[config.mk]
export PLATFORM = asap7
export DESIGN_NAME = avalon_packet_enforcer_flat
export DESIGN_NICKNAME = d
export VERILOG_FILES = /design/src/rtl/avalon_packet_enforcer_pkg.sv /design/src/rtl/avalon_st_if.sv /design/src/rtl/avalon_packet_enforcer_stats.sv /design/src/rtl/avalon_packet_enforcer.sv /design/src/flat_wrapper.sv
export SDC_FILE = /design/constraint.sdc
export NUM_CORES = 1
export LEC_CHECK = 0
export ABC_AREA = 1
export ABC_CLOCK_PERIOD_IN_PS = 310
export BUFFER_PORTS_ARGS = -buffer_cell BUFx4_ASAP7_75t_R
export CORE_UTILIZATION = 40
export CORNER = TC
export CTS_CLUSTER_SIZE = 8
export DETAILED_ROUTE_END_ITERATION = 8
export PLACE_DENSITY = 0.64
export SLEW_MARGIN = 25
export SYNTH_ARGS = -nofsm -noshare
export SYNTH_HDL_FRONTEND = slang
export SYNTH_SLANG_ARGS = --single-unit
export TNS_END_PERCENT = 50
[constraint.sdc]
# times in ps, capacitances in fF
create_clock -name clk -period 310 [get_ports clk]
set_input_delay 77.5 -clock clk [delete_from_list [all_inputs] [get_ports clk]]
set_output_delay 77.5 -clock clk [all_outputs]
set_load 5 [all_outputs]
[src/rtl/avalon_packet_enforcer_pkg.sv]
// Shared types for avalon_packet_enforcer: FSM states, holding-slot layout and
// the saturating-counter helper used by the optional statistics block.
package avalon_packet_enforcer_pack;

    localparam int STAT_WIDTH      = 32;
    // Slots are sized for the widest supported beat; narrower instances leave
    // the upper bits constant zero, which synthesis removes.
    localparam int SLOT_DATA_BYTES = 64;
    localparam int SLOT_DATA_W     = SLOT_DATA_BYTES * 8;
    localparam int SLOT_EMPTY_W    = $clog2(SLOT_DATA_BYTES);

    typedef enum logic [1:0] {
        WAIT_FOR_SOP,
        IN_PACKET,
        DROP_TO_EOP
    } state_t;

    typedef struct packed {
        logic                    valid;
        logic                    is_final;
        logic                    sop;
        logic                    eop;
        logic [SLOT_DATA_W-1:0]  data;
        logic [SLOT_EMPTY_W-1:0] empty;
    } slot_t;

    function automatic logic [STAT_WIDTH-1:0] sat_inc(input logic [STAT_WIDTH-1:0] value);
        return (&value) ? value : value + STAT_WIDTH'(1);
    endfunction

endpackage

[src/rtl/avalon_st_if.sv]
// Avalon-ST beat bundle (valid/ready, sop/eop, data, empty) shared by source and sink.
interface avalon_st_if #(
    parameter int DATA_WIDTH_IN_BYTES = 8
);
    localparam int EMPTY_W = $clog2(DATA_WIDTH_IN_BYTES);

    logic                             valid;
    logic                             ready;
    logic                             sop;
    logic                             eop;
    logic [DATA_WIDTH_IN_BYTES*8-1:0] data;
    logic [EMPTY_W-1:0]               empty;

    modport master (output valid, sop, eop, data, empty, input ready);
    modport slave  (input valid, sop, eop, data, empty, output ready);
endinterface

[src/rtl/avalon_packet_enforcer_stats.sv]
// Saturating 32-bit error counters for avalon_packet_enforcer, one per error pulse.
module avalon_enforcer_stats
    import avalon_packet_enforcer_pack::*;
(
    input  logic                  clk,
    input  logic                  rst,
    input  logic                  missing_sop,
    input  logic                  double_sop,
    input  logic                  oversize,
    input  logic                  dropped_beat,
    output logic [STAT_WIDTH-1:0] stat_missing_sop,
    output logic [STAT_WIDTH-1:0] stat_double_sop,
    output logic [STAT_WIDTH-1:0] stat_oversize,
    output logic [STAT_WIDTH-1:0] stat_dropped_beats
);

    always_ff @(posedge clk or negedge rst) begin
        if (!rst) begin
            stat_missing_sop   <= '0;
            stat_double_sop    <= '0;
            stat_oversize      <= '0;
            stat_dropped_beats <= '0;
        end else begin
            if (missing_sop)  stat_missing_sop   <= sat_inc(stat_missing_sop);
            if (double_sop)   stat_double_sop    <= sat_inc(stat_double_sop);
            if (oversize)     stat_oversize      <= sat_inc(stat_oversize);
            if (dropped_beat) stat_dropped_beats <= sat_inc(stat_dropped_beats);
        end
    end

endmodule

[src/rtl/avalon_packet_enforcer.sv]
// avalon_packet_enforcer: repairs an untrusted Avalon-ST stream into well-formed packets.
// Error counters are built only when AVALON_PACKET_ENFORCER_STATS_EN is defined.
//
// state        | meaning
// WAIT_FOR_SOP | no packet open; beats without sop are dropped
// IN_PACKET    | packet open; newest beat parked in H until its successor arrives
// DROP_TO_EOP  | packet truncated at MAX_PKT_BEATS; discard until eop or a new sop
module avalon_packet_enforcer
    import avalon_packet_enforcer_pack::*;
#(
    parameter int DATA_WIDTH_IN_BYTES = 8,
    parameter int MAX_PKT_BEATS       = 1024
) (
    input  logic                  clk,
    input  logic                  rst,
    avalon_st_if.slave            untrusted_msg,
    avalon_st_if.master           enforced_msg,
    output logic                  missing_sop_error,
    output logic                  double_sop_error,
    output logic                  oversize_error,
    output logic [STAT_WIDTH-1:0] stat_missing_sop,
    output logic [STAT_WIDTH-1:0] stat_double_sop,
    output logic [STAT_WIDTH-1:0] stat_oversize,
    output logic [STAT_WIDTH-1:0] stat_dropped_beats
);

    localparam int DATA_W  = DATA_WIDTH_IN_BYTES * 8;
    localparam int EMPTY_W = $clog2(DATA_WIDTH_IN_BYTES);
    localparam int CW      = $clog2(MAX_PKT_BEATS + 1);
    localparam logic [CW:0] MAX_BEATS = (CW+1)'(MAX_PKT_BEATS);

    state_t        state_q, state_d;
    logic [CW-1:0] count_q, count_d;
    logic [CW:0]   count_inc;
    slot_t         h_q, h_d, o_q, o_d;

    logic acc, o_free, move, load, drop, start_pkt;
    logic new_final, new_force_eop, force_old_eop;
    logic missing_d, double_d, oversize_d;
    logic unused_slot;

    assign acc                 = untrusted_msg.valid & untrusted_msg.ready;
    assign o_free              = ~o_q.valid | enforced_msg.ready;
    assign untrusted_msg.ready = ~h_q.valid | o_free;
    assign count_inc           = {1'b0, count_q} + (CW+1)'(1);

    always_comb begin
        state_d       = state_q;
        count_d       = count_q;
        drop          = 1'b0;
        start_pkt     = 1'b0;
        new_final     = 1'b0;
        new_force_eop = 1'b0;
        force_old_eop = 1'b0;
        missing_d     = 1'b0;
        double_d      = 1'b0;
        oversize_d    = 1'b0;

        if (acc) begin
            case (state_q)
                WAIT_FOR_SOP: begin
                    start_pkt = untrusted_msg.sop;
                    drop      = ~untrusted_msg.sop;
                    missing_d = ~untrusted_msg.sop;
                end
                IN_PACKET: begin
                    if (untrusted_msg.sop) begin
                        start_pkt     = 1'b1;
                        force_old_eop = 1'b1;
                        double_d      = 1'b1;
                    end else if (untrusted_msg.eop) begin
                        new_final = 1'b1;
                        state_d   = WAIT_FOR_SOP;
                    end else if (count_inc == MAX_BEATS) begin
                        new_final     = 1'b1;
                        new_force_eop = 1'b1;
                        oversize_d    = 1'b1;
                        state_d       = DROP_TO_EOP;
                    end else begin
                        count_d = count_inc[CW-1:0];
                    end
                end
                DROP_TO_EOP: begin
                    start_pkt = untrusted_msg.sop;
                    drop      = ~untrusted_msg.sop;
                    if (!untrusted_msg.sop && untrusted_msg.eop) state_d = WAIT_FOR_SOP;
                end
                default: begin
                    drop    = 1'b1;
                    state_d = WAIT_FOR_SOP;
                end
            endcase

            // A sop always opens a fresh packet, whatever state it arrived in.
            if (start_pkt) begin
                new_final = untrusted_msg.eop;
                if (untrusted_msg.eop) begin
                    state_d = WAIT_FOR_SOP;
                end else begin
                    state_d = IN_PACKET;
                    count_d = CW'(1);
                end
            end
        end

        load = acc & ~drop;
        move = h_q.valid & o_free & (h_q.is_final | acc);

        o_d = o_q;
        if (move) begin
            o_d = h_q;
            if (force_old_eop) begin
                o_d.eop   = 1'b1;
                o_d.empty = '0;
            end
        end else if (o_free) begin
            o_d = '0;
        end

        h_d = h_q;
        if (load) begin
            h_d                     = '0;
            h_d.valid               = 1'b1;
            h_d.is_final            = new_final;
            h_d.sop                 = untrusted_msg.sop;
            h_d.eop                 = untrusted_msg.eop | new_force_eop;
            h_d.data[DATA_W-1:0]    = untrusted_msg.data;
            h_d.empty[EMPTY_W-1:0]  = (untrusted_msg.eop & ~new_force_eop) ? untrusted_msg.empty : '0;
        end else if (move) begin
            h_d = '0;
        end
    end

    always_ff @(posedge clk or negedge rst) begin
        if (!rst) begin
            state_q           <= WAIT_FOR_SOP;
            count_q           <= '0;
            h_q               <= '0;
            o_q               <= '0;
            missing_sop_error <= 1'b0;
            double_sop_error  <= 1'b0;
            oversize_error    <= 1'b0;
        end else begin
            state_q           <= state_d;
            count_q           <= count_d;
            h_q               <= h_d;
            o_q               <= o_d;
            missing_sop_error <= missing_d;
            double_sop_error  <= double_d;
            oversize_error    <= oversize_d;
        end
    end

    assign enforced_msg.valid = o_q.valid;
    assign enforced_msg.sop   = o_q.valid & o_q.sop;
    assign enforced_msg.eop   = o_q.valid & o_q.eop;
    assign enforced_msg.data  = o_q.valid ? o_q.data[DATA_W-1:0] : '0;
    assign enforced_msg.empty = o_q.valid ? o_q.empty[EMPTY_W-1:0] : '0;

    // Padding bits of the wide slot and the final flag never reach a port.
    assign unused_slot = o_q.is_final ^ (^o_q.data) ^ (^o_q.empty);

`ifdef AVALON_PACKET_ENFORCER_STATS_EN
    logic drop_pulse;

    always_ff @(posedge clk or negedge rst) begin
        if (!rst) drop_pulse <= 1'b0;
        else      drop_pulse <= drop;
    end

    avalon_enforcer_stats u_stats (
        .clk                (clk),
        .rst                (rst),
        .missing_sop        (missing_sop_error),
        .double_sop         (double_sop_error),
        .oversize           (oversize_error),
        .dropped_beat       (drop_pulse),
        .stat_missing_sop   (stat_missing_sop),
        .stat_double_sop    (stat_double_sop),
        .stat_oversize      (stat_oversize),
        .stat_dropped_beats (stat_dropped_beats)
    );
`else
    assign stat_missing_sop   = '0;
    assign stat_double_sop    = '0;
    assign stat_oversize      = '0;
    assign stat_dropped_beats = '0;
`endif

endmodule
[src/flat_wrapper.sv]
// flat-port wrapper written by rule: the top's interface ports become plain ports
module avalon_packet_enforcer_flat import avalon_packet_enforcer_pack::*;
#(
    parameter int DATA_WIDTH_IN_BYTES = 8,
    parameter int MAX_PKT_BEATS       = 1024
)
  (clk, rst, missing_sop_error, double_sop_error, oversize_error, stat_missing_sop, stat_double_sop, stat_oversize, stat_dropped_beats, untrusted_msg_valid, untrusted_msg_sop, untrusted_msg_eop, untrusted_msg_data, untrusted_msg_empty, untrusted_msg_ready, enforced_msg_valid, enforced_msg_sop, enforced_msg_eop, enforced_msg_data, enforced_msg_empty, enforced_msg_ready);
  avalon_st_if #(.DATA_WIDTH_IN_BYTES(DATA_WIDTH_IN_BYTES)) untrusted_msg_i ();
  avalon_st_if #(.DATA_WIDTH_IN_BYTES(DATA_WIDTH_IN_BYTES)) enforced_msg_i ();
  input  logic clk;
  input  logic rst;
  output logic missing_sop_error;
  output logic double_sop_error;
  output logic oversize_error;
  output logic [STAT_WIDTH-1:0] stat_missing_sop;
  output logic [STAT_WIDTH-1:0] stat_double_sop;
  output logic [STAT_WIDTH-1:0] stat_oversize;
  output logic [STAT_WIDTH-1:0] stat_dropped_beats;
  input wire logic [$bits(untrusted_msg_i.valid)-1:0] untrusted_msg_valid;
  input wire logic [$bits(untrusted_msg_i.sop)-1:0] untrusted_msg_sop;
  input wire logic [$bits(untrusted_msg_i.eop)-1:0] untrusted_msg_eop;
  input wire logic [$bits(untrusted_msg_i.data)-1:0] untrusted_msg_data;
  input wire logic [$bits(untrusted_msg_i.empty)-1:0] untrusted_msg_empty;
  output wire logic [$bits(untrusted_msg_i.ready)-1:0] untrusted_msg_ready;
  output wire logic [$bits(enforced_msg_i.valid)-1:0] enforced_msg_valid;
  output wire logic [$bits(enforced_msg_i.sop)-1:0] enforced_msg_sop;
  output wire logic [$bits(enforced_msg_i.eop)-1:0] enforced_msg_eop;
  output wire logic [$bits(enforced_msg_i.data)-1:0] enforced_msg_data;
  output wire logic [$bits(enforced_msg_i.empty)-1:0] enforced_msg_empty;
  input wire logic [$bits(enforced_msg_i.ready)-1:0] enforced_msg_ready;
  assign untrusted_msg_i.valid = untrusted_msg_valid;
  assign untrusted_msg_i.sop = untrusted_msg_sop;
  assign untrusted_msg_i.eop = untrusted_msg_eop;
  assign untrusted_msg_i.data = untrusted_msg_data;
  assign untrusted_msg_i.empty = untrusted_msg_empty;
  assign untrusted_msg_ready = untrusted_msg_i.ready;
  assign enforced_msg_valid = enforced_msg_i.valid;
  assign enforced_msg_sop = enforced_msg_i.sop;
  assign enforced_msg_eop = enforced_msg_i.eop;
  assign enforced_msg_data = enforced_msg_i.data;
  assign enforced_msg_empty = enforced_msg_i.empty;
  assign enforced_msg_i.ready = enforced_msg_ready;
  avalon_packet_enforcer #(.DATA_WIDTH_IN_BYTES(DATA_WIDTH_IN_BYTES), .MAX_PKT_BEATS(MAX_PKT_BEATS)) u_core (.clk(clk), .rst(rst), .untrusted_msg(untrusted_msg_i), .enforced_msg(enforced_msg_i), .missing_sop_error(missing_sop_error), .double_sop_error(double_sop_error), .oversize_error(oversize_error), .stat_missing_sop(stat_missing_sop), .stat_double_sop(stat_double_sop), .stat_oversize(stat_oversize), .stat_dropped_beats(stat_dropped_beats));
endmodule
### After elaboration in Yosys (flattened, before gate mapping)

Index checks and enable logic that the tools add are counted.

* register bits after elaboration: 608
* bits of input ports: 73
* output and inout bits: 202
* word-level logic and storage cells: 88

* add/subtract/negate cells: 1
* eq/ne operators: 7
* multiplexer cells: 41
* bitwise gates (word level): 16
* reduce and logical (&&, ||, !) cells: 7

Operators by type and width (number)
* $mux W522: 4
* $mux W11: 6
* $mux W64: 1
* $mux W1: 19
* $add A11 B1 Y12 const B: 1
* $eq A12 B11 Y1 const B: 1
* $mux W2: 5
* $and A1 B1 Y1: 7
* $mux W3: 2
* $mux W6: 1
* $pmux W2 S3: 1
* $not A1 Y1: 5
* $reduce_and A5 Y1: 1
* $ne A4 B2 Y1 const B: 1
* $or A1 B1 Y1: 4
* $pmux W1 S2: 2
* $reduce_bool A2 Y1: 2
* $ne A3 B1 Y1 const B: 1
* $ne A3 B2 Y1 const B: 1
* $eq A2 B1 Y1 const B: 1
* $eq A2 B2 Y1 const B: 1
* $logic_not A2 Y1: 1
* $ne A2 B1 Y1 const B: 1
* $reduce_or A2 Y1: 1
* 2 further kinds: 2

### Depth between registers and ports, before layout

Gate-level depths: netlist (run 1).

* depth in word-level cells: 11
* mapped depth: 10
* depth with buffers taken out: 8

### Worst setup path after synthesis (run 1)

No wires, ideal clock.

* kind: flip-flop to flip-flop
* from: reg u_core.count_q[0]
* to: reg u_core.count_q[0]
* setup time: 24.6 ps
* arrival time: 259.0 ps
* data required time: 285.4 ps
* slack: 26.5 ps
* cell stages (with the launch flop): 8
* buffers on the path: 0
* clock period less this slack: 283.5 ps
* path through: DFFASRHQNx1 > NOR2x1 > NAND2x1 > NOR2x2 > AOI21x1 > NAND2x1 > AND2x2 > OAI21x1

* word-level cells in the longest chain between the ends: 8

RTL lines
* start: declaration: RTL line avalon_packet_enforcer.sv:33 `logic [CW-1:0] count_q, count_d;`
* start signal: assignment: RTL line avalon_packet_enforcer.sv:145 `count_q <= count_d;`
* $add A11 B1 Y12: RTL line avalon_packet_enforcer.sv:45 `assign count_inc = {1'b0, count_q} + (CW+1)'(1);`
* $eq A12 B11 Y1: RTL line avalon_packet_enforcer.sv:74 `end else if (count_inc == MAX_BEATS) begin`
* $mux W11: RTL line avalon_packet_enforcer.sv:74
* $mux W11: RTL line avalon_packet_enforcer.sv:71 `end else if (untrusted_msg.eop) begin`
* $mux W11: RTL line avalon_packet_enforcer.sv:67 `if (untrusted_msg.sop) begin`
* $mux W11 *: RTL line avalon_packet_enforcer.sv:60 `case (state_q)`
* $mux W11: RTL line avalon_packet_enforcer.sv:97 `if (untrusted_msg.eop) begin`
* $mux W11 *: RTL line avalon_packet_enforcer.sv:95 `if (start_pkt) begin`

Mark *: on every way between the ends. The rest lies on a longest branch, timed or not.
A chain may end at the register's enable or synchronous reset.

### Final worst setup path (run 1)

* from: reg u_core.o_q, in the netlist u_core.enforced_msg.valid
* to: out enforced_msg_data[24]

* word-level cells in the longest chain between the ends: 1

RTL lines
* start: declaration: RTL line avalon_packet_enforcer.sv:35 `slot_t h_q, h_d, o_q, o_d;`
* start signal: assignment: RTL line avalon_packet_enforcer.sv:139 `o_q <= '0;`
* start signal: assignment: RTL line avalon_packet_enforcer.sv:147 `o_q <= o_d;`
* $mux W64: RTL line avalon_packet_enforcer.sv:157 `assign enforced_msg.data = o_q.valid ? o_q.data[DATA_W-1:0] : '0;`
* end: declaration: RTL line flat_wrapper.sv:28 `output wire logic [$bits(enforced_msg_i.data)-1:0] enforced_msg_data;`

No other way between the ends.

==> qor.yml, run 1 <==
clk_pin_slew_ps: 19
die_area_um2: 350.4
initial_core_util_pct: 40.69
port_buffers: 146
syn_area_um2: 111.8
drt_wl_total_um: 2449
cp-start-kind: "register"
p_total_uw: 2537
synth_warnings: 1
first_pass_iters: 4
gp_congestion: 0.5255
grt_max_degree: 49
cts_max_path_buffers: 2
vias: 7336
n_antenna_cell: 0
clock_sinks: 156
hpwl_um: 1672
place_area_um2: 133.7
fin_crit_ps: 331.6
vias_per_cell: 6.259
drtIter0Drc: 157
crit_fanout: 18
violations: "negative setup slack"
setup_violations: 79
worst_clock_skew_ps: 5.959
drive_above_1_share_pct: 33.05
wl_per_cell_um: 2.090
irDropWorstVdd_v: 0.009159
cts_inserted_buffers: 17
grt.overflow.total: 0
hold_viol_final: 0
track_usage_pct: 8.368
rsz0062_at_grt: "true"
final_max_slew_viol_count: 0
powerDensity_mw_per_mm2: 17070
ys_async_sr_fraction_pct: 100.0
worst_hold_slack_ps: 4.188
postCtsHoldBufs: 0
period_share_pct: 107.0
ctsRootBufferMaster: "BUFx4"
die_height_um: 18.72
synthFlopType: "DFFASRHQNx1"
timing.slew.headroom_pct: 54.90
required_ps: 233
clock_latency_ps: 86
status: "complete, but fails checks"
yosys.cell_types.count: 29
area_delta_synth_final_pct: 32.94
rows: 61
cts-htree-levels: 4
final.setup.worst_slack_ps: -21.57
ys_ff_latch: 156
stdcell_area_um2: 148.6
grt_pass1_vias: 6926
post-route-util_pct: 54.09
tightestPinTransition_ps: 144.3
crit_type: "reg2out"
synth_area_per_cell_um2: 0.1555
leakage_uw: 0.1091
max_freq_mhz: 3016
chipWidth_um: 18.72
ant_nets: 0
max-cap-violations: 0
ys_seq_area_share_pct: 52.89
postSynthCellCount: 719
core_area_um2: 274.8
grt_pass1_wl_um: 3680
hold_path_class: "in2async"
drc: 0
pre_cts_slack_ps: 20.49
end_kind: "output pin"
arrival_ps: 254
cts_tree: "done"
io_pins: 275
nNetsFinal: 1111
power breakdown:
part | leakage [µW] | internal, µW | switching [µW]
logic | 0.0777 | 461 | 628
clock network | 0.00730 | 270 | 268
registers | 0.0241 | 731 | 179
total | 0.109 | 1460 | 1080
layout make-up:
| class | instances | area [µm²] |
|---|---|---|
| clock buffers | 18 | 3.572 |
| clock inverters | 13 | 2.741 |
| fillers | 1477 | 126.2 |
| inverters | 92 | 4.126 |
| multi-input cells | 302 | 38.90 |
| flip-flops and latches | 156 | 59.14 |
| well taps | 122 | 3.558 |
| tie cells | 284 | 12.42 |
| repair buffers | 185 | 24.19 |
cell usage after synthesis (4+ instances only):
cell type    instances  share of area [%]
AO21x1               4               0.31
BUFx3                6               0.47
OAI21x1             10                1.0
NAND2x1             14                1.1
BUFx2              157                 10
NOR2x1              89                7.0
DFFASRHQNx1        156                 53
AND2x2               7               0.55
NAND3x1              6               0.86
OA21x2               5               0.46
INVx1               91                3.6
BUFx4f               4               0.42
OAI22x1             69                9.0
AOI21x1             12                1.3
AO22x2              59                7.7
AO22x1               8               0.94
AND3x1               5               0.39
cell families (layout without fill, tap and decap cells):
logic type | count (synthesis) | in the layout | share of synthesized area [%]
buffers and inverters | 259 | 308 | 14.76
AO/OA/AOI/OAI | 169 | 169 | 20.95
flip-flops | 156 | 156 | 52.89
AND/OR/NAND/NOR | 133 | 133 | 11.32
other | 2 | 284 | 0.07824
cells in the final DEF (no fill, tap or decap), types with 6 or more instances in the layout:
cell type	count
AND2x2	7
AO22x1	8
AO22x2	59
AOI21x1	12
BUFx10	18
BUFx3	15
BUFx4	76
BUFx6f	85
DFFASRHQNx1	156
INVx1	88
NAND2x1	14
NAND3x1	6
NOR2x1	41
NOR2x2	50
OAI21x1	10
OAI22x1	69
TIEHIx1	156
TIELOx1	128
critical path, stage by stage, from the launching register on:
cell	delay (ps)
DFFASRHQNx1	65
BUFx3	31
BUFx16f	27
NOR2x1	17
BUFx6f	22
sequential cells by signal (all words and copies together), names as in the netlist:
name and count:
u_core.count_q 11, u_core.double_sop_error 1, u_core.enforced_msg.valid 1, u_core.h_q 70
u_core.missing_sop_error 1, u_core.o_q 69, u_core.oversize_error 1, u_core.state_q 2
layer usage:
metal	wire (µm)	vias to the layer above	global-route usage (%)
M5	181	0	3.945
M4	245	192	3.059
M3	1139	536	15.48
M7	0	-	0
M6	0	0	0
M2	883	4023	19.16
M1	-	2585	-
final timing paths:
| kind | from | end | slack (ps) | depth (start not counted) |
|---|---|---|---|---|
| min in group clk | untrusted_msg_data[7] | u_core.h_q[13] | 18 | 2 |
| worst max register to register | u_core.enforced_msg.valid | u_core.count_q[1] | -8 | 11 |
| worst max-delay path | u_core.enforced_msg.valid | enforced_msg_data[24] | -22 | 4 |
| worst min-delay path | rst | u_core.o_q[32] | 4 | 1 |
| max in group asynchronous | rst | u_core.o_q[48] | 187 | 2 |
| worst min register to register | u_core.h_q[43] | u_core.o_q[43] | 49 | 1 |
what timing repair did:
| item | CTS | global route |
|---|---|---|
| gates cloned | 5 | 2 |
| resized for setup | 167 | 37 |
| setup endpoints to repair | 71 | 142 |
| pin swaps | 2 | 3 |
| setup buffers | 4 | 1 |
stage by stage:
step / instances / setup TNS, ps
finish: 1172 / -1247
global route: 1172 / -2512
CTS: 1169 / -1157
detailed placement: 1129 / 0
global placement: 1129 / 0
floorplan: 1001 / 0
Note: power is estimated with default switching activity, not from simulation.
==> run 2, diff against run 1 <==
--- a/config.mk
+++ b/config.mk
@@ -7,12 +7,15 @@
 export LEC_CHECK = 0
 export ABC_AREA = 1
 export ABC_CLOCK_PERIOD_IN_PS = 310
-export BUFFER_PORTS_ARGS = -buffer_cell BUFx4_ASAP7_75t_R
+export CELL_PAD_IN_SITES_DETAIL_PLACEMENT = 1
+export CELL_PAD_IN_SITES_GLOBAL_PLACEMENT = 2
 export CORE_UTILIZATION = 40
 export CORNER = TC
 export CTS_CLUSTER_SIZE = 8
 export DETAILED_ROUTE_END_ITERATION = 8
-export PLACE_DENSITY = 0.64
+export DONT_BUFFER_PORTS = 1
+export HOLD_SLACK_MARGIN = 2.0
+export PLACE_DENSITY = 0.78
 export SLEW_MARGIN = 25
 export SYNTH_ARGS = -nofsm -noshare
 export SYNTH_HDL_FRONTEND = slang
==> run 2 against run 1 <==
  * The run still ends with negative setup slack unresolved
  * Register-to-register slack better by 14 ps
  * Die area unchanged
  * Largest power group unchanged
  * Sequential power up 1%
  * Total power down 2.7%
  * Critical path depth down 1
  * Global-route usage up 0.22 points
  * Maximum frequency down 0.75%
  * Combinational power down 7%
==> qor.yml, run 2 (same netlist as run 1, synthesis figures left out) <==
status: "complete, but fails checks"
violations: "negative setup slack"
period_share_pct: 107.8
r2r_slack_ps: 6
hold_viol_final: 0
io_pins: 275
whs_endpoint: "u_core.count_q[8]"
track_usage_pct: 8.587
rsz0062_at_grt: "true"
grt_pass1_wl_um: 3730
cts_max_path_buffers: 2
drt_wl_total_um: 2549
n_antenna_cell: 0
nFillCells: 1760
clock_sinks: 156
end_kind: "output pin"
die_height_um: 18.72
worst_r2r_endpoint: "u_core.h_q[64]"
grt.overflow.total: 0
crit_type: "reg2out"
final.setup.worst_slack_ps: -24.09
grt_max_degree: 157
wl_per_cell_um: 2.321
cts_tree: "done"
internal_power_uw: 1376
arrival_ps: 257
m4WireLength_um: 242
die_area_um2: 350.4
required_ps: 233
hold_depth: 3
vias_per_cell: 6.422
max_freq_mhz: 2993
placed_cells: 978
vias: 7051
cts-htree-levels: 4
largest_register: "u_core.h_q"
cts_inserted_buffers: 17
core_area_um2: 274.8
setup_violations: 71
final_max_slew_viol_count: 0
top_regs: "u_core.h_q (70), u_core.o_q (69), u_core.count_q (11)"
rows: 61
grt_pass1_vias: 6621
drive_above_1_share_pct: 30.02
p_clk_share_pct: 22.0
initial_core_util_pct: 40.69
irDropWorstVdd_v: 0.01118
comb_power_share_pct: 40.7
power_switching_uw: 1092
first_pass_iters: 3
clock_latency_ps: 86
port_buffers: 0
clk_pin_slew_ps: 18
largest_reg_flops: 70
area_delta_synth_final_pct: 23.22
drc: 0
r2r-start: "u_core.enforced_msg.valid"
swShare_pct: 44.25
final_cell_mix: "DFFASRHQNx1, TIEHIx1, TIELOx1, INVx1, NOR2x2"
stdcell_area_um2: 137.8
fin_cells: 1098
max-cap-violations: 0
nNetsFinal: 1036
r2r_cells: 9
timing.slew.headroom_pct: 43.30
cp-start-kind: "register"
place_area_um2: 117.8
gp_congestion: 0.5427
hold_path_class: "in2reg"
drtIter0Drc: 120
tns_ps: -1063
m2_length_um: 958
worst_clock_skew_ps: 6.833
powerDensity_mw_per_mm2: 17920
hpwl_um: 1637
fin_crit_ps: 334.1
worst_hold_slack_ps: 9.736
ant_nets: 0
chipWidth_um: 18.72
crit_fanout: 17
post-route-util_pct: 50.14
leakage_uw: 0.08142
tightestPinTransition_ps: 181.4
hp-start: "untrusted_msg_eop"
wl_m3_um: 1209
seqPwrFrac_pct: 37.2
ctsRootBufferMaster: "BUFx4"
-- run 2: changes by cell type in the layout (fill, tap and decap cells not counted), moves of 21 or more --
cell,change
NOR2x2,+21
BUFx4,-75
BUFx6f,-75
NOR2x1,-21
BUFx2,+70
-- run 2: stage by stage --
step / total power, µW / setup WS [ps]
finish: 2469 / -24.09
detailed placement: 1655 / 26.68
floorplan: 1594 / 26.47
global placement: 1647 / 26.97
CTS: 2401 / -25.33
global route: 2556 / -36.24
-- run 2: critical path, stage by stage (launching register included) --
cell	delay (ps)
DFFASRHQNx1	73
BUFx6f	31
BUFx16f	31
NOR2x2	27
-- run 2: cell type report --
type	count	area (µm²)	share of cell area [%]
well taps	122	3.558	2.582
repair buffers	110	12.23	8.878
multi-input cells	302	40.14	29.13
inverters	92	4.155	3.016
flip-flops and latches	156	59.14	42.92
tie cells	284	12.42	9.016
clock inverters	13	2.522	1.831
clock buffers	19	3.616	2.624
-- run 2: worst max path at each step --
| stage | startpoint | to | cells after the start |
|---|---|---|---|
| CTS | u_core.enforced_msg.valid | enforced_msg_data[6] | 3 |
| global route | u_core.enforced_msg.valid | enforced_msg_eop | 3 |
| floorplan | u_core.count_q[0] | u_core.count_q[0] | 7 |
| detailed placement | u_core.enforced_msg.valid | u_core.h_q[520] | 9 |
| global placement | u_core.state_q[1] | u_core.count_q[0] | 8 |
| finish | u_core.enforced_msg.valid | enforced_msg_eop | 3 |
-- run 2: timing repair --
action,CTS,global route
pin swaps,4,11
hold buffers,68,2
setup buffers,4,4
endpoints found under the setup margin,70,138
endpoints found under the hold margin,223,14
gates cloned,8,1
-- run 2: metal layers --
layer	GRT usage, %	share of wire, %	up-vias
M7	0	0	-
M6	0	0	0
M5	3.241	5.5	0
M4	3.578	9.5	166
M3	16.59	47	489
M2	19.10	38	3960
M1	-	-	2436
-- run 2: power by group through the flow --
stage | clock network (µW) | registers (µW) | logic [µW]
3_3_place_gp | 0 | 900 | 747
2_1_floorplan | 0 | 880 | 714
6_report | 544 | 919 | 1010
5_1_grt | 571 | 932 | 1050
4_1_cts | 550 | 906 | 945
3_5_place_dp | 0 | 901 | 754
==> run 3, diff against run 2 <==
--- a/config.mk
+++ b/config.mk
@@ -6,16 +6,17 @@
 export NUM_CORES = 1
 export LEC_CHECK = 0
 export ABC_AREA = 1
-export ABC_CLOCK_PERIOD_IN_PS = 310
+export ABC_CLOCK_PERIOD_IN_PS = 270
 export CELL_PAD_IN_SITES_DETAIL_PLACEMENT = 1
 export CELL_PAD_IN_SITES_GLOBAL_PLACEMENT = 2
-export CORE_UTILIZATION = 40
+export CORE_UTILIZATION = 37
 export CORNER = TC
 export CTS_CLUSTER_SIZE = 8
 export DETAILED_ROUTE_END_ITERATION = 8
 export DONT_BUFFER_PORTS = 1
+export GPL_ROUTABILITY_DRIVEN = 0
 export HOLD_SLACK_MARGIN = 2.0
-export PLACE_DENSITY = 0.78
+export PLACE_DENSITY = 0.76
 export SLEW_MARGIN = 25
 export SYNTH_ARGS = -nofsm -noshare
 export SYNTH_HDL_FRONTEND = slang
==> constraint.sdc (replaced) <==
# times in ps, capacitances in fF
create_clock -name clk -period 270 [get_ports clk]
set_input_delay 67.5 -clock clk [delete_from_list [all_inputs] [get_ports clk]]
set_output_delay 67.5 -clock clk [all_outputs]
set_load 5 [all_outputs]
==> run 3 against run 2 <==
  * The run still ends with negative setup slack unresolved
  * Sequential share of layout area decreased by 1.8 points
  * Sequential cell count unchanged
  * Wire length increased by 2.6%
  * Via count increased by 6.8%
  * Setup slack got worse by 27 ps
  * Final cell count increased by 12%
  * Highest routed layer unchanged
  * Global-route usage decreased by 0.31 points
  * Register-to-register slack got worse by 14 ps
  * Largest cell class unchanged
  * Critical path type unchanged
  * Clock power increased by 11%
  * Total power increased by 13%
==> qor.yml, run 3 (same netlist as run 1, synthesis figures left out) <==
irDropWorstVdd_v: 0.005129
ant_nets: 0
wl_m3_um: 1257
placed_cells: 1037
fin_cells: 1225
grt_pass1_wl_um: 3977
grt.overflow.total: 0
seqPwrFrac_pct: 37.2
cts_inserted_buffers: 17
status: "complete, but fails checks"
rsz0062_at_grt: "true"
max_freq_mhz: 3119
die_area_um2: 375.7
drt_wl_total_um: 2614
clock_latency_ps: 86
clk_pin_slew_ps: 17
top_regs: "u_core.h_q (70), u_core.o_q (69), u_core.count_q (11)"
end_kind: "output pin"
swShare_pct: 42.35
ctsRootBufferMaster: "BUFx4"
hold_viol_final: 0
drive_above_1_share_pct: 35.00
chipWidth_um: 19.38
grt_max_degree: 157
largest_register: "u_core.h_q"
wl_per_cell_um: 2.134
p_clk_share_pct: 21.7
setup_violations: 144
clock_sinks: 156
comb_power_share_pct: 41.1
worst_clock_skew_ps: 6.232
powerDensity_mw_per_mm2: 19340
internal_power_uw: 1605
io_pins: 275
track_usage_pct: 8.277
cts_tree: "done"
period_share_pct: 118.7
m2_length_um: 1008
final.setup.worst_slack_ps: -50.61
hold_path_class: "in2reg"
timing.slew.headroom_pct: 57.86
vias_per_cell: 6.149
p_total_uw: 2784
m4WireLength_um: 209
nNetsFinal: 1157
initial_core_util_pct: 37.33
tns_ps: -3580
area_delta_synth_final_pct: 28.76
power_switching_uw: 1179
pre_cts_slack_ps: 4.229
hpwl_um: 1752
tightestPinTransition_ps: 134.8
max-cap-violations: 0
drtIter0Drc: 181
first_pass_iters: 3
cp-start-kind: "register"
crit_fanout: 15
drc: 0
crit_type: "reg2out"
arrival_ps: 253
violations: "negative setup slack"
cts_max_path_buffers: 2
rows: 64
final_max_slew_viol_count: 0
largest_reg_flops: 70
vias: 7532
final_cell_mix: "DFFASRHQNx1, TIEHIx1, BUFx2, TIELOx1, INVx1"
port_buffers: 0
grt_pass1_vias: 7330
worst_hold_slack_ps: 8.159
n_antenna_cell: 0
fin_crit_ps: 320.6
core_area_um2: 299.5
cts-htree-levels: 4
die_height_um: 19.38
required_ps: 203
leakage_uw: 0.09209
## run 3: critical path, cell delays in order, from the launching register on
cell and delay (ps):
DFFASRHQNx1 65, BUFx6f 30, BUFx10 35, NOR2x2 28
## run 3: power by group through the flow
stage          clock network, µW  logic [µW]  registers (µW)
2_1_floorplan                  0         829            1010
3_3_place_gp                   0         941            1030
3_5_place_dp                   0         949            1030
4_1_cts                      615        1110            1040
5_1_grt                      634        1200            1050
6_report                     604        1140            1040
## run 3: worst paths after layout
path	start	endpoint	slack (ps)	depth (start not counted)
worst max-delay path	u_core.enforced_msg.valid	enforced_msg_data[12]	-51	3
worst min-delay path	untrusted_msg_eop	u_core.h_q[520]	8	3
worst max register to register	u_core.enforced_msg.valid	u_core.h_q[520]	-9	11
worst min register to register	u_core.h_q[9]	u_core.o_q[9]	50	1
max in group asynchronous	rst	u_core.h_q[40]	168	4
min in group asynchronous	rst	u_core.h_q[9]	10	3
## run 3: layout make-up
| type | count | area [µm²] |
|---|---|---|
| repair buffers | 230 | 21.13 |
| clock inverters | 11 | 1.050 |
| clock buffers | 21 | 3.966 |
| tie cells | 284 | 12.42 |
| flip-flops and latches | 156 | 59.14 |
| well taps | 128 | 3.732 |
| inverters | 92 | 4.155 |
| multi-input cells | 303 | 38.39 |
| fillers | 1924 | 155.6 |
## run 3: what timing repair did
action	4_1_cts	5_1_grt
pin swaps	4	8
hold buffers	133	7
setup buffers	1	8
setup endpoints to repair	71	149
endpoints found under the hold margin	225	36
cloned	2	3
## run 3: metal layers
layer / vias to the layer above / track usage (%) / part of all wire, %
M7: - / 0 / 0
M6: 0 / 0 / 0
M5: 0 / 3.318 / 5.3
M4: 173 / 2.941 / 8.0
M3: 488 / 16.07 / 48
M2: 4192 / 18.44 / 39
M1: 2679 / - / -
## run 3: stage by stage
step / utilization [%] / cell area (µm²)
after floorplan: - / 124.4
after global placement: 41.00 / 122.8
after detailed placement: 41.00 / 122.8
after CTS: 47.03 / 140.9
after global routing: 48.07 / 144.0
final: 48.07 / 144.0
